## config.mk

```make
export PLATFORM = ihp-sg13g2
export DESIGN_NAME = block_ram_arbiter
export DESIGN_NICKNAME = d
export VERILOG_FILES = /design/src/rtl/block_ram_arbiter.sv
export SDC_FILE = /design/constraint.sdc
export NUM_CORES = 1
export LEC_CHECK = 0
export BUFFER_PORTS_ARGS = -buffer_cell sg13g2_buf_2
export CAP_MARGIN = 15
export CORE_MARGIN = 20
export CORE_UTILIZATION = 25
export CTS_BUF_LIST = sg13g2_buf_16
export DETAILED_ROUTE_END_ITERATION = 6
export GPL_ROUTABILITY_DRIVEN = 1
export HOLD_SLACK_MARGIN = 0.03
export MAX_ROUTING_LAYER = Metal4
export PLACE_DENSITY = 0.49
export SLEW_MARGIN = 25
export SYNTH_ARGS = -nofsm -noshare
export SYNTH_HDL_FRONTEND = slang
export SYNTH_SLANG_ARGS = --single-unit
```

## constraint.sdc

```tcl
create_clock -name clock -period 1.9 [get_ports clock]
set_input_delay 0.57 -clock clock [delete_from_list [all_inputs] [get_ports clock]]
set_output_delay 0.57 -clock clock [all_outputs]
set_load 0.01 [all_outputs]
```

## src/rtl/block_ram_arbiter.sv

```systemverilog
`default_nettype none
// ============================================================================
// Module      : block_ram_arbiter
// Description : Round-robin arbiter that shares one single-port block RAM
//               between NUM_REQUESTERS valid/ready masters. The grant is
//               registered onto the RAM port. Read data is routed back to the
//               owning master after a fixed latency.
// Options     : define BLOCK_RAM_ARBITER_PERF_EN to add per-master grant
//               counters and a conflict counter.
// Revision    : 1.0 - initial release
// ============================================================================
module block_ram_arbiter #(
  parameter int NUM_REQUESTERS = 2,
  parameter int ADDR_WIDTH     = 16,
  parameter int DATA_WIDTH     = 32,
  parameter int READ_LATENCY   = 1
) (
  input  logic                                 clock,
  input  logic                                 resetn,
  input  logic [NUM_REQUESTERS-1:0]            req_valid,
  output logic [NUM_REQUESTERS-1:0]            req_ready,
  input  logic [NUM_REQUESTERS-1:0]            req_write,
  input  logic [NUM_REQUESTERS*ADDR_WIDTH-1:0] req_address,
  input  logic [NUM_REQUESTERS*DATA_WIDTH-1:0] req_write_data,
  output logic [NUM_REQUESTERS-1:0]            resp_valid,
  output logic [DATA_WIDTH-1:0]                resp_data,
  output logic                                 ram_write_enabled,
  output logic [ADDR_WIDTH-1:0]                ram_address,
  output logic [DATA_WIDTH-1:0]                ram_write_data,
  input  logic [DATA_WIDTH-1:0]                ram_read_data
`ifdef BLOCK_RAM_ARBITER_PERF_EN
  ,
  output logic [NUM_REQUESTERS*32-1:0]         grant_count,
  output logic [31:0]                          conflict_count
`endif
);

  localparam int ID_W = $clog2(NUM_REQUESTERS);

  // Arbitration state and registered RAM port
  logic [ID_W-1:0]       last_grant_q, last_grant_d;
  logic                  ram_we_q, ram_we_d;
  logic [ADDR_WIDTH-1:0] ram_addr_q, ram_addr_d;
  logic [DATA_WIDTH-1:0] ram_wdata_q, ram_wdata_d;

  // Read tag sitting alongside the address on the RAM port. It enters the
  // READ_LATENCY-deep return pipeline when the RAM captures the address.
  logic                  rd_port_valid_q, rd_port_valid_d;
  logic [ID_W-1:0]       rd_port_id_q, rd_port_id_d;

  logic [READ_LATENCY-1:0]           pipe_valid_q, pipe_valid_d;
  logic [READ_LATENCY-1:0][ID_W-1:0] pipe_id_q, pipe_id_d;

  // Arbiter outputs
  logic            grant_found;
  logic [ID_W-1:0] grant_idx;
  logic            accept;
  int              cand;

  // Round-robin search starting just after the last granted master
  always_comb begin
    grant_found = 1'b0;
    grant_idx   = '0;
    cand        = 0;
    for (int k = 1; k <= NUM_REQUESTERS; k++) begin
      if (!grant_found) begin
        cand = (int'(last_grant_q) + k) % NUM_REQUESTERS;
        if (req_valid[cand]) begin
          grant_found = 1'b1;
          grant_idx   = cand[ID_W-1:0];
        end
      end
    end
  end

  // One-hot ready; held low while reset is asserted so nothing is accepted
  always_comb begin
    req_ready = '0;
    if (grant_found && resetn) begin
      req_ready[grant_idx] = 1'b1;
    end
  end

  assign accept = |req_ready;

  // Next state for the RAM port, grant pointer and read-return pipeline
  always_comb begin
    last_grant_d    = last_grant_q;
    ram_we_d        = 1'b0;
    ram_addr_d      = ram_addr_q;
    ram_wdata_d     = ram_wdata_q;
    rd_port_valid_d = 1'b0;
    rd_port_id_d    = rd_port_id_q;
    if (accept) begin
      last_grant_d    = grant_idx;
      ram_we_d        = req_write[grant_idx];
      ram_addr_d      = req_address[grant_idx*ADDR_WIDTH +: ADDR_WIDTH];
      ram_wdata_d     = req_write_data[grant_idx*DATA_WIDTH +: DATA_WIDTH];
      rd_port_valid_d = ~req_write[grant_idx];
      rd_port_id_d    = grant_idx;
    end
    pipe_valid_d[0] = rd_port_valid_q;
    pipe_id_d[0]    = rd_port_id_q;
    for (int s = 1; s < READ_LATENCY; s++) begin
      pipe_valid_d[s] = pipe_valid_q[s-1];
      pipe_id_d[s]    = pipe_id_q[s-1];
    end
  end

  // State registers; reset discards in-flight reads and cancels a pending write
  always_ff @(posedge clock) begin
    if (!resetn) begin
      last_grant_q    <= ID_W'(NUM_REQUESTERS - 1);
      ram_we_q        <= 1'b0;
      ram_addr_q      <= '0;
      ram_wdata_q     <= '0;
      rd_port_valid_q <= 1'b0;
      rd_port_id_q    <= '0;
      pipe_valid_q    <= '0;
      pipe_id_q       <= '0;
    end else begin
      last_grant_q    <= last_grant_d;
      ram_we_q        <= ram_we_d;
      ram_addr_q      <= ram_addr_d;
      ram_wdata_q     <= ram_wdata_d;
      rd_port_valid_q <= rd_port_valid_d;
      rd_port_id_q    <= rd_port_id_d;
      pipe_valid_q    <= pipe_valid_d;
      pipe_id_q       <= pipe_id_d;
    end
  end

  assign ram_write_enabled = ram_we_q;
  assign ram_address       = ram_addr_q;
  assign ram_write_data    = ram_wdata_q;

  // Steer the response pulse to the owning master; never to an invalid index
  always_comb begin
    resp_valid = '0;
    if (pipe_valid_q[READ_LATENCY-1] &&
        (int'(pipe_id_q[READ_LATENCY-1]) < NUM_REQUESTERS)) begin
      resp_valid[pipe_id_q[READ_LATENCY-1]] = 1'b1;
    end
  end

  assign resp_data = ram_read_data;

`ifdef BLOCK_RAM_ARBITER_PERF_EN
  logic [NUM_REQUESTERS-1:0][31:0] grant_cnt_q, grant_cnt_d;
  logic [31:0]                     conflict_cnt_q, conflict_cnt_d;
  logic                            multi_valid;

  // Two or more valid bits: clearing the lowest set bit leaves something
  assign multi_valid = (req_valid & (req_valid - {{(NUM_REQUESTERS-1){1'b0}}, 1'b1})) != '0;

  // Counter increments; both wrap naturally at 2^32
  always_comb begin
    grant_cnt_d    = grant_cnt_q;
    conflict_cnt_d = conflict_cnt_q;
    if (accept) begin
      grant_cnt_d[grant_idx] = grant_cnt_q[grant_idx] + 32'd1;
    end
    if (multi_valid) begin
      conflict_cnt_d = conflict_cnt_q + 32'd1;
    end
  end

  // Counter registers
  always_ff @(posedge clock) begin
    if (!resetn) begin
      grant_cnt_q    <= '0;
      conflict_cnt_q <= '0;
    end else begin
      grant_cnt_q    <= grant_cnt_d;
      conflict_cnt_q <= conflict_cnt_d;
    end
  end

  assign grant_count    = grant_cnt_q;
  assign conflict_count = conflict_cnt_q;
`endif

endmodule
`default_nettype wire

```

======== Yosys cells after proc, flatten, opt, wreduce, memory -nomap -nowiden ========
Cells that the tools add are included.
cells by class
  reductions and logical operators ........ 5
  bitwise operators ....................... 3
  add/subtract/negate cells ............... 2
  shifts and indexed selects .............. 2
  mux-type cells .......................... 20
  magnitude comparators ................... 6
operators with widths
  cell                 number
  $shiftx 64x7->32     1
  $shiftx 32x6->16     1
  $mux 1               16
  $lt 2x3->1 const B   2
  $lt 1x2->1 const B   2
  $mux 2               2
  $logic_and 1x1->1    3
  $add 1x1->1 const B  2
  $and 1x1->1 const A  2
  $demux 1 s1          2
  $ge 1x1->1 const B   2
  $reduce_and 2->1     1
  $reduce_or 2->1      1
  $not 1->1            1
word-level totals
  logic and storage cells ................. 46
  output and inout port bits .............. 85
  input bits .............................. 134
  bits in registers ....................... 54

======== Depth between registers and ports, before layout ========
Gate-level depths: netlist (run 1).
  depth after elaboration ................. 15
  mapped depth ............................ 6
  depth with buffers taken out ............ 3

======== Least setup slack after synthesis (run 1) ========
Ideal clock, no wire load.
  kind .................................... input to output
  start point ............................. input req_valid[1]
  end point ............................... output req_ready[0]
  buffers on the path ..................... 2
  arrival ................................. 1047 ps
  path slack .............................. 283 ps
  data required time ...................... 1330 ps
  stages on the path ...................... 4
  path through ............................ buf_4 -> buf_2 -> nand2b_1 -> and2_1
between the ends
  cells in the longest elaborated chain, start to end .. 11
  elaborated cells on any way between the ends .. 19
  classes of those cells .................. 2 x order compare; 15 x mux; 2 x reduce/logical
ends and longest elaborated chain
  element                                                         RTL line  source
  start, declared                                                 20        input logic [NUM_REQUESTERS-1:0] req_valid,
  $mux 1 (not written as such) (3 in a row)                       68        if (req_valid[cand]) begin
  $mux 1 (2 in a row)                                             68
  $mux 1                                                          66        if (!grant_found) begin
  $lt 1x2->1 (not written as such) or $ge 1x1->1 (tied branches)  80        req_ready[grant_idx] = 1'b1;
  $logic_and 1x1->1 (not written as such)                         80
  $mux 1 (not written as such)                                    80
  $demux 1 s1                                                     80
  $mux 2 (*)                                                      79        if (grant_found && resetn) begin
  end, declared                                                   21        output logic [NUM_REQUESTERS-1:0] req_ready,
Every way passes the cells marked *; elsewhere a longest branch is shown, timed or not. The select of a mux whose other input is x is not followed.

======== Worst setup path after layout (run 1) ========
  start point ............................. input resetn
  end point ............................... output req_ready[1]
between the ends
  cells in the longest elaborated chain, start to end .. 2
ends and longest elaborated chain
  element            RTL line  source
  start, declared    19        input logic resetn,
  $logic_and 1x1->1  79
  $mux 2             79
No other way between the ends.

==> run summary, run 1 <==
The tools report the category of the worst setup path capture point as an output port. The tools report the clock network fraction of design power as 33.7%. The cell area power density came out at 407 mW/mm². On the critical path the largest part of the delay comes from simple AND/OR/NAND/NOR gates.

The register clock-pin slew on the reported worst setup and hold paths works out to 20 ps. Final antenna-violating net count: 0. Of the total power, combinational logic draws 12.3%. The cell count after synthesis came out at 377.

The Metal4 capacity usage during global routing is 0.0991%, and the total grt overflow is 0. The clock net in this run drives a total of 54 sinks. Buffers inserted to repair hold after CTS numbered 0.

Setup-violating endpoint count in the final report: 0. STA classifies the critical path startpoint as an input port. The register cell area after layout was 0.00265 mm². By area the synthesized netlist is led by sg13g2_dfrbpq_1 (47%), sg13g2_o21ai_1 (14%), sg13g2_a221oi_1 (7.3%), sg13g2_buf_1 (6.9%), sg13g2_nand2b_1 (4.7%). The start point of the worst hold path was pipe_valid_d. In the detailed route, the total length drawn on Metal4 is 167 µm.

The tools report the total of cells resized after clock tree synthesis as 0. After detailed routing, the wire length on Metal2 is 8020 µm. The number of antenna diodes in the final layout is 0. Wire length after detailed routing: 16200 µm. Each instance of the synthesized netlist takes up on average 14.8 µm². The number of buffers and inverters on the critical path is 2. The startpoint of the most critical register-to-register path is last_grant_q. Of the available clock period, the critical path in the final layout requires 82.6%. The logs give 711 for the number of nets in the final layout and 3 for the number of H-tree levels. The switching portion of total power is 19.0%, and the Metal2 routing resource usage after global routing is 13.6%. The tools report the endpoint of the lowest-slack register-to-register path as pipe_valid_d.

The number of clock buffers added by TritonCTS is 9. The number of antenna violations at the first check in global routing is 0. Global routing used 10.2% of the available Metal3 tracks. The tools report the cell total after placement as 566.

The tools report the hold path endpoint as pipe_valid_q. The die covers 0.0359 mm². The final count of hold timing violations is 0, and the worst-path maximum fanout is 7. The mapped netlist covers 0.00558 mm². The transition time at the pin with the least slew margin was 289 ps; the number of buffers on the longest clock path was 2. The logs give 0 for the well-tap cell count and 23700 µm for the global-route wire length before repair. The number of max-fanout violations in the final report came out at 0.

For this run, design rule violations remaining after detail routing come to 0. The die is 189 µm tall. Setup repair after global routing left no endpoint under its margin.

The logic depth of the worst register-to-register path was 6; the time the worst path needs with I/O delays and setup was 1570 ps. TritonCTS built the clock tree. Length of the first detailed-routing pass in iterations: 4. Once detailed placement completed, the half-perimeter wirelength came to 13500 µm.

The run gives 0.921 ps as the final setup skew. Synthesis inferred 54 register bits. For the source-to-sink clock delay at the later pin of the worst-skew pair, the log shows 160 ps.

The type of the tightest min-delay check is flip-flop to flip-flop. Setup total negative slack on the finished layout was measured at 0 ps. The Yosys warning count is 1, and the weighted congestion at the end of routability-driven global placement is 0.709. The number of maximum-capacitance constraint violations is 0, and the share of the synthesized area in the top cell type is 47.4%. The starting density of the core was 26.1%; the core region area was 0.0214 mm².

VDD sags by at most 3860 µV. The number of setup buffers added after CTS was 0. The run finished with clean final reports.

The final cell count without fillers was 577; the total via count in the routed design was 3060. The highest attainable clock frequency is 0.637 GHz, and the leakage power is 0.893 µW. The worst register-to-register path has a setup slack of 770 ps.

The required time of the critical path came out at 1330 ps. The x dimension of the die works out to 189 µm. The overall power of the completed layout is 3090 µW, and the sequential share of power is 54.1%. On the final layout, the worst hold slack is 260 ps. Summing all multi-input logic gate instances after layout gives 0.00222 mm². Count of final max-slew check failures: 0.

The tools report the Metal3 wire length as 7970 µm. The arrival time of data at the critical path endpoint is 1000 ps. Metal2 is the most crowded layer.

Entering global routing, the biggest net connects 9 pins. For the starting DRC count in detailed routing, the log shows 141. In this run the power spent charging and discharging nets is 586 µW. The detail-routed via count per cell was 5.30; the share of post-route cells with drive strength above 1 was 29.5%.

The tightest slew margin relative to the limit was 88.5%. The cell sitting at the root of the clock tree is a sg13g2_buf_16. The largest single stage delay on the critical path is 120 ps.

Traced cell by cell, the critical path runs through buf_2 -> and2_1 -> and2_1 -> buf_2. The critical path is of the input port to output port type. The average wire per cell in the routed design is 28.0 µm, and the area growth from synthesis to layout is 35.9%. The cell taking the most area after synthesis was sg13g2_dfrbpq_1. On the critical path, the stage with the largest delay is an instance of sg13g2_and2_1. Number of cells traversed by the worst hold path: 1. Counting the fill cells in the layout gives 1460. The all-layer global routing usage came out at 8.17%.

The row count is 38. The number of distinct library cells after synthesis was 21; the cell-internal power was 2500 µW. The tools report the number of global-route vias before repair as 3425. The run gives 47.4% as the part of the Yosys area used for sequential elements. For the number of I/O pins, the log shows 219. The count of input and output buffers came out at 154.
area by class of cell:
cell class,instances,area share [%]
Multi-Input combinational cell,227,29.2
Sequential cell,54,34.9
Clock inverter,2,0.143
Clock buffer,9,5.38
Timing Repair Buffer,201,23.1
Inverter,30,2.20
Tie cell,54,5.16
cell families after synthesis:
| kind of cell | share of synthesized area, % |
|---|---|
| buf+inv | 12.8 |
| simple gates | 14.1 |
| other cells | 0.130 |
| flops | 47.4 |
| compound gates | 25.5 |
worst max-delay path by stage:
| stage | startpoint | to | slack (ps) | depth (start not counted) |
|---|---|---|---|---|
| final | resetn | req_ready[1] | 330 | 4 |
| after CTS | resetn | req_ready[1] | 310 | 4 |
| after floorplan | req_valid[1] | req_ready[0] | 280 | 4 |
| after global placement | req_valid[0] | ram_address[0] | 250 | 7 |
| after global routing | resetn | req_ready[1] | 280 | 4 |
| after detailed placement | req_valid[0] | ram_write_data[26] | 200 | 7 |
flip-flops by register name, indices dropped and copies added (netlist names):
register and cells:
ram_write_data 32, ram_address 16, last_grant_q 1, pipe_id_d 1
pipe_id_q 1, pipe_valid_d 1, pipe_valid_q 1, ram_write_enabled 1
placed cells by master, fill, tap and decap left out, types with 2 or more instances in the layout:
cell type	count
sg13g2_buf_2	157
sg13g2_o21ai_1	84
sg13g2_dfrbpq_1	54
sg13g2_tiehi	54
sg13g2_buf_1	43
sg13g2_inv_1	30
sg13g2_nand2b_1	29
sg13g2_nand3_1	29
sg13g2_a221oi_1	28
sg13g2_a21oi_1	27
sg13g2_and2_1	21
sg13g2_buf_16	9
sg13g2_nand2_1	2
sg13g2_nor2_1	2
sg13g2_inv_2	2
power groups by stage:
stage                     Sequential [µW]  Combinational (µW)  Clock (µW)
after detailed placement             1680                 382           0
final                                1670                 379        1040
after global placement               1680                 381           0
after global routing                 1680                 424        1100
after CTS                            1670                 384        1070
after floorplan                      1690                 201           0
synth_stat cells, drive strengths merged:
library cell / count
o21ai: 84
buf: 65
dfrbpq: 54
inv: 30
nand2b: 29
nand3: 29
a221oi: 28
a21oi: 27
and2: 21
nor2: 3
nand2: 2
a21o: 1
and4: 1
nor2b: 1
or2: 1
tiehi: 1
routing by layer:
layer | up-vias | part of all wire (%)
Metal2 | 1344 | 50
Metal1 | 1672 | -
Metal4 | 0 | 1.0
Metal5 | - | 0
Metal3 | 44 | 49
stage by stage:
step,setup slack (ps),util (%),area [µm²]
2_1_floorplan,283,-,5970
3_3_place_gp,247,33.5,7170
3_5_place_dp,197,33.5,7170
4_1_cts,309,35.5,7590
5_1_grt,276,35.5,7590
6_report,330,35.5,7590
No activity file was read; power rests on OpenSTA's default activity.
==> inputs of run 2 (changes only) <==
==> constraint.sdc (replaced) <==
create_clock -name clock -period 1.45 [get_ports clock]
set_input_delay 0.435 -clock clock [delete_from_list [all_inputs] [get_ports clock]]
set_output_delay 0.435 -clock clock [all_outputs]
set_load 0.01 [all_outputs]
==> run 2 against run 1 <==
- cell count grew 1.2%
- first-iteration DRC count is 1.4% lower
- sequential power grew 31%
- largest power group unchanged
- via count up 2.9%
- worst hold slack got worse by 3.1 ps
- global-route usage is 0.090 points higher
- clock skew increased by 0.60 ps
- non-clock buffer count is 7 higher
==> run summary, run 2 (synthesis results as in run 1) <==
The setup TNS is 0 ps. Of the available clock period, the critical path in the final layout requires 89.2%. The count of buffering cells on the critical path with inverters included came out at 2.

After routing the design area is 0.00771 mm². The tools report the category of the worst setup path capture point as an output port. For this run, the slowest stage of the critical path takes 110 ps. For the worst slack on hold paths, the log shows 256 ps. The run gives 0 as the number of max-fanout violations in the final report. Number of design rule violations left after detail routing: 0. The arrival time of data at the critical path endpoint was 860 ps.

The library cell used most frequently in the layout, excluding fill and tap cells, is sg13g2_buf_2. The sequential share of power came out at 53.9%. The type of the tightest min-delay check was flip-flop to flip-flop. Leaving out fill and tap cells, the most frequent cells in the layout are sg13g2_buf_2 (161), sg13g2_o21ai_1 (84), sg13g2_dfrbpq_1 (54), sg13g2_tiehi (54), sg13g2_buf_1 (42). The final core area utilization was 36.1%. The run gives 13400 µm as the HPWL after detailed placement. Area growth from synthesis to layout: 38.2%.

The cell chosen for the clock root was sg13g2_buf_16. Detail-routed via count per cell: 5.39. The flow ran to the end, and the final reports show no timing, DRC or antenna violations. The weighted congestion at the end of routability-driven global placement is 0.719, and the wire length after detailed routing is 16200 µm. Across every metal layer, demand over resource in global routing totals 8.26%. Placed standard-cell area: 0.00729 mm². The detailed router finished its first iteration with 139 violations. The flow inserted 0 tap cells. The number of I/O pins is 219. STA classifies the critical path startpoint as an input port. The global-route wire length before repair was 24100 µm. The category of cells accounting for the largest share of critical-path delay is simple AND/OR/NAND/NOR gates.

The clock reaches the later pin of the worst-skew pair after 160 ps. The total clock sinks is 54. The maximum vdd ir drop is 4600 µV.

The logs give 3489 for the number of global-route vias before repair and 1.52 ps for the final setup skew. Row generation in the floorplan step produced 38 rows. Including well taps, the total number of placed cells is 573.

The count of final max-slew check failures was 0; the switching portion of total power was 18.9%. The internal power of the cells totals 3300 µW. After detailed routing, the average wire length per cell comes to 27.7 µm.

The die span in y was 189 µm. The number of setup buffers added after CTS was 0; the starting density of the core was 26.1%. TritonCTS built the clock tree. The filler cell count was 1452; the total grt overflow was 0.

The setup path with the least slack is of type input port to output port. The register with the most flip-flops in the layout has 32 of them. Summing over every cut layer, the via total after detailed routing is 3148. The number of gates resized after CTS was 0.

Traced cell by cell, the critical path runs through buf_2 -> and2_1 -> and2_1 -> buf_2. In this run the horizontal extent of the chip is 189 µm. The logs give 1020 ps for the required time of the critical path and 9 for the largest net degree at the start of global routing. Setup violations remaining at the end of the flow were counted as 0. The register clock-pin slew on the reported worst setup and hold paths is 20 ps, and the final cell count without fillers is 584. The number of nets in the final layout came out at 718. Combined area of the multi-input logic cells: 0.00222 mm². The logs give 0 for the count of hold-fix buffers inserted at cts and 0 for the final antenna-violating net count. Power spread over the standard cell area amounts to 527 mW/mm².

At the pin with the least slew margin, the transition time is 321 ps. For the switching power, the log shows 767 µW. Setup repair after global routing left no endpoint under its margin. The tool flagged a number of max-cap violations equal to 0. The run gives 0.774 GHz as the highest attainable clock frequency.

Port buffering added 154 buffers. In this run the number of H-tree levels came out at 3. The logs give 87.2% for the tightest slew margin relative to the limit and 33.4% for the clock network fraction of design power. The length of the first detailed-routing pass in iterations was 4.

Combinational logic is responsible for 12.7% of the overall power. The number of antenna diodes in the final layout is 0. The number of antenna violations at the first check in global routing is 0. On the critical path, the stage with the largest delay is an instance of sg13g2_and2_1. The TritonCTS buffer count came out at 9. In this run the static leakage power is 0.888 µW. After layout, the minimum clock period comes to 1290 ps. The register cell area after layout came out at 0.00265 mm². The final count of hold timing violations was 0.

In this run the deepest clock path goes through 2 buffers. The floorplan step defined a die boundary enclosing 0.0359 mm². In the final layout, the share of cells above drive strength 1 is 30.5%.

Along the worst path, the maximum fanout reaches 7. The core region area is 0.0214 mm².
-- run 2: changes by cell type in the layout (fill, tap and decap cells not counted) --
cell,change
sg13g2_buf_2,+4
sg13g2_buf_8,+4
sg13g2_buf_1,-1
-- run 2: power groups by stage --
stage,Clock (µW),Sequential (µW),Combinational [µW]
2_1_floorplan,0,2220,263
3_3_place_gp,0,2210,520
3_5_place_dp,0,2210,517
4_1_cts,1400,2190,519
5_1_grt,1450,2200,574
6_report,1360,2190,515
-- run 2: stage by stage --
step	setup slack, ps	total power, µW
global route	86.0	4230
floorplan	103	2480
global placement	86.7	2730
CTS	131	4110
detailed placement	85.8	2720
finish	157	4060
-- run 2: final cells by class --
cell class                      instances  area share [%]
Clock buffer                            9            5.29
Tie cell                               54            5.08
Timing Repair Buffer                  208            24.3
Inverter                               30            2.16
Clock inverter                          2           0.141
Sequential cell                        54            34.3
Multi-Input combinational cell        227            28.7
-- run 2: layer usage --
layer | global-route usage (%) | vias to the layer above | wire length [µm]
Metal5 | - | - | 0
Metal4 | 0.0991 | 0 | 95
Metal3 | 10.9 | 34 | 8280
Metal2 | 13.0 | 1430 | 7830
Metal1 | - | 1684 | -
-- run 2: worst paths after layout --
path	startpoint	endpoint	slack, ps	cells past startpoint
worst max-delay path	req_valid[1]	req_ready[1]	160	4
worst min-delay path	pipe_valid_d	pipe_valid_q	260	1
worst max register to register	last_grant_q	ram_address[2]	450	5
worst min register to register	pipe_valid_d	pipe_valid_q	260	1
-- run 2: worst reg2reg max path, stage by stage (launching register included) --
cell             delay (ps)
sg13g2_dfrbpq_1         210
sg13g2_inv_2             80
sg13g2_buf_1            120
sg13g2_buf_1            210
sg13g2_o21ai_1          110
sg13g2_a221oi_1         120
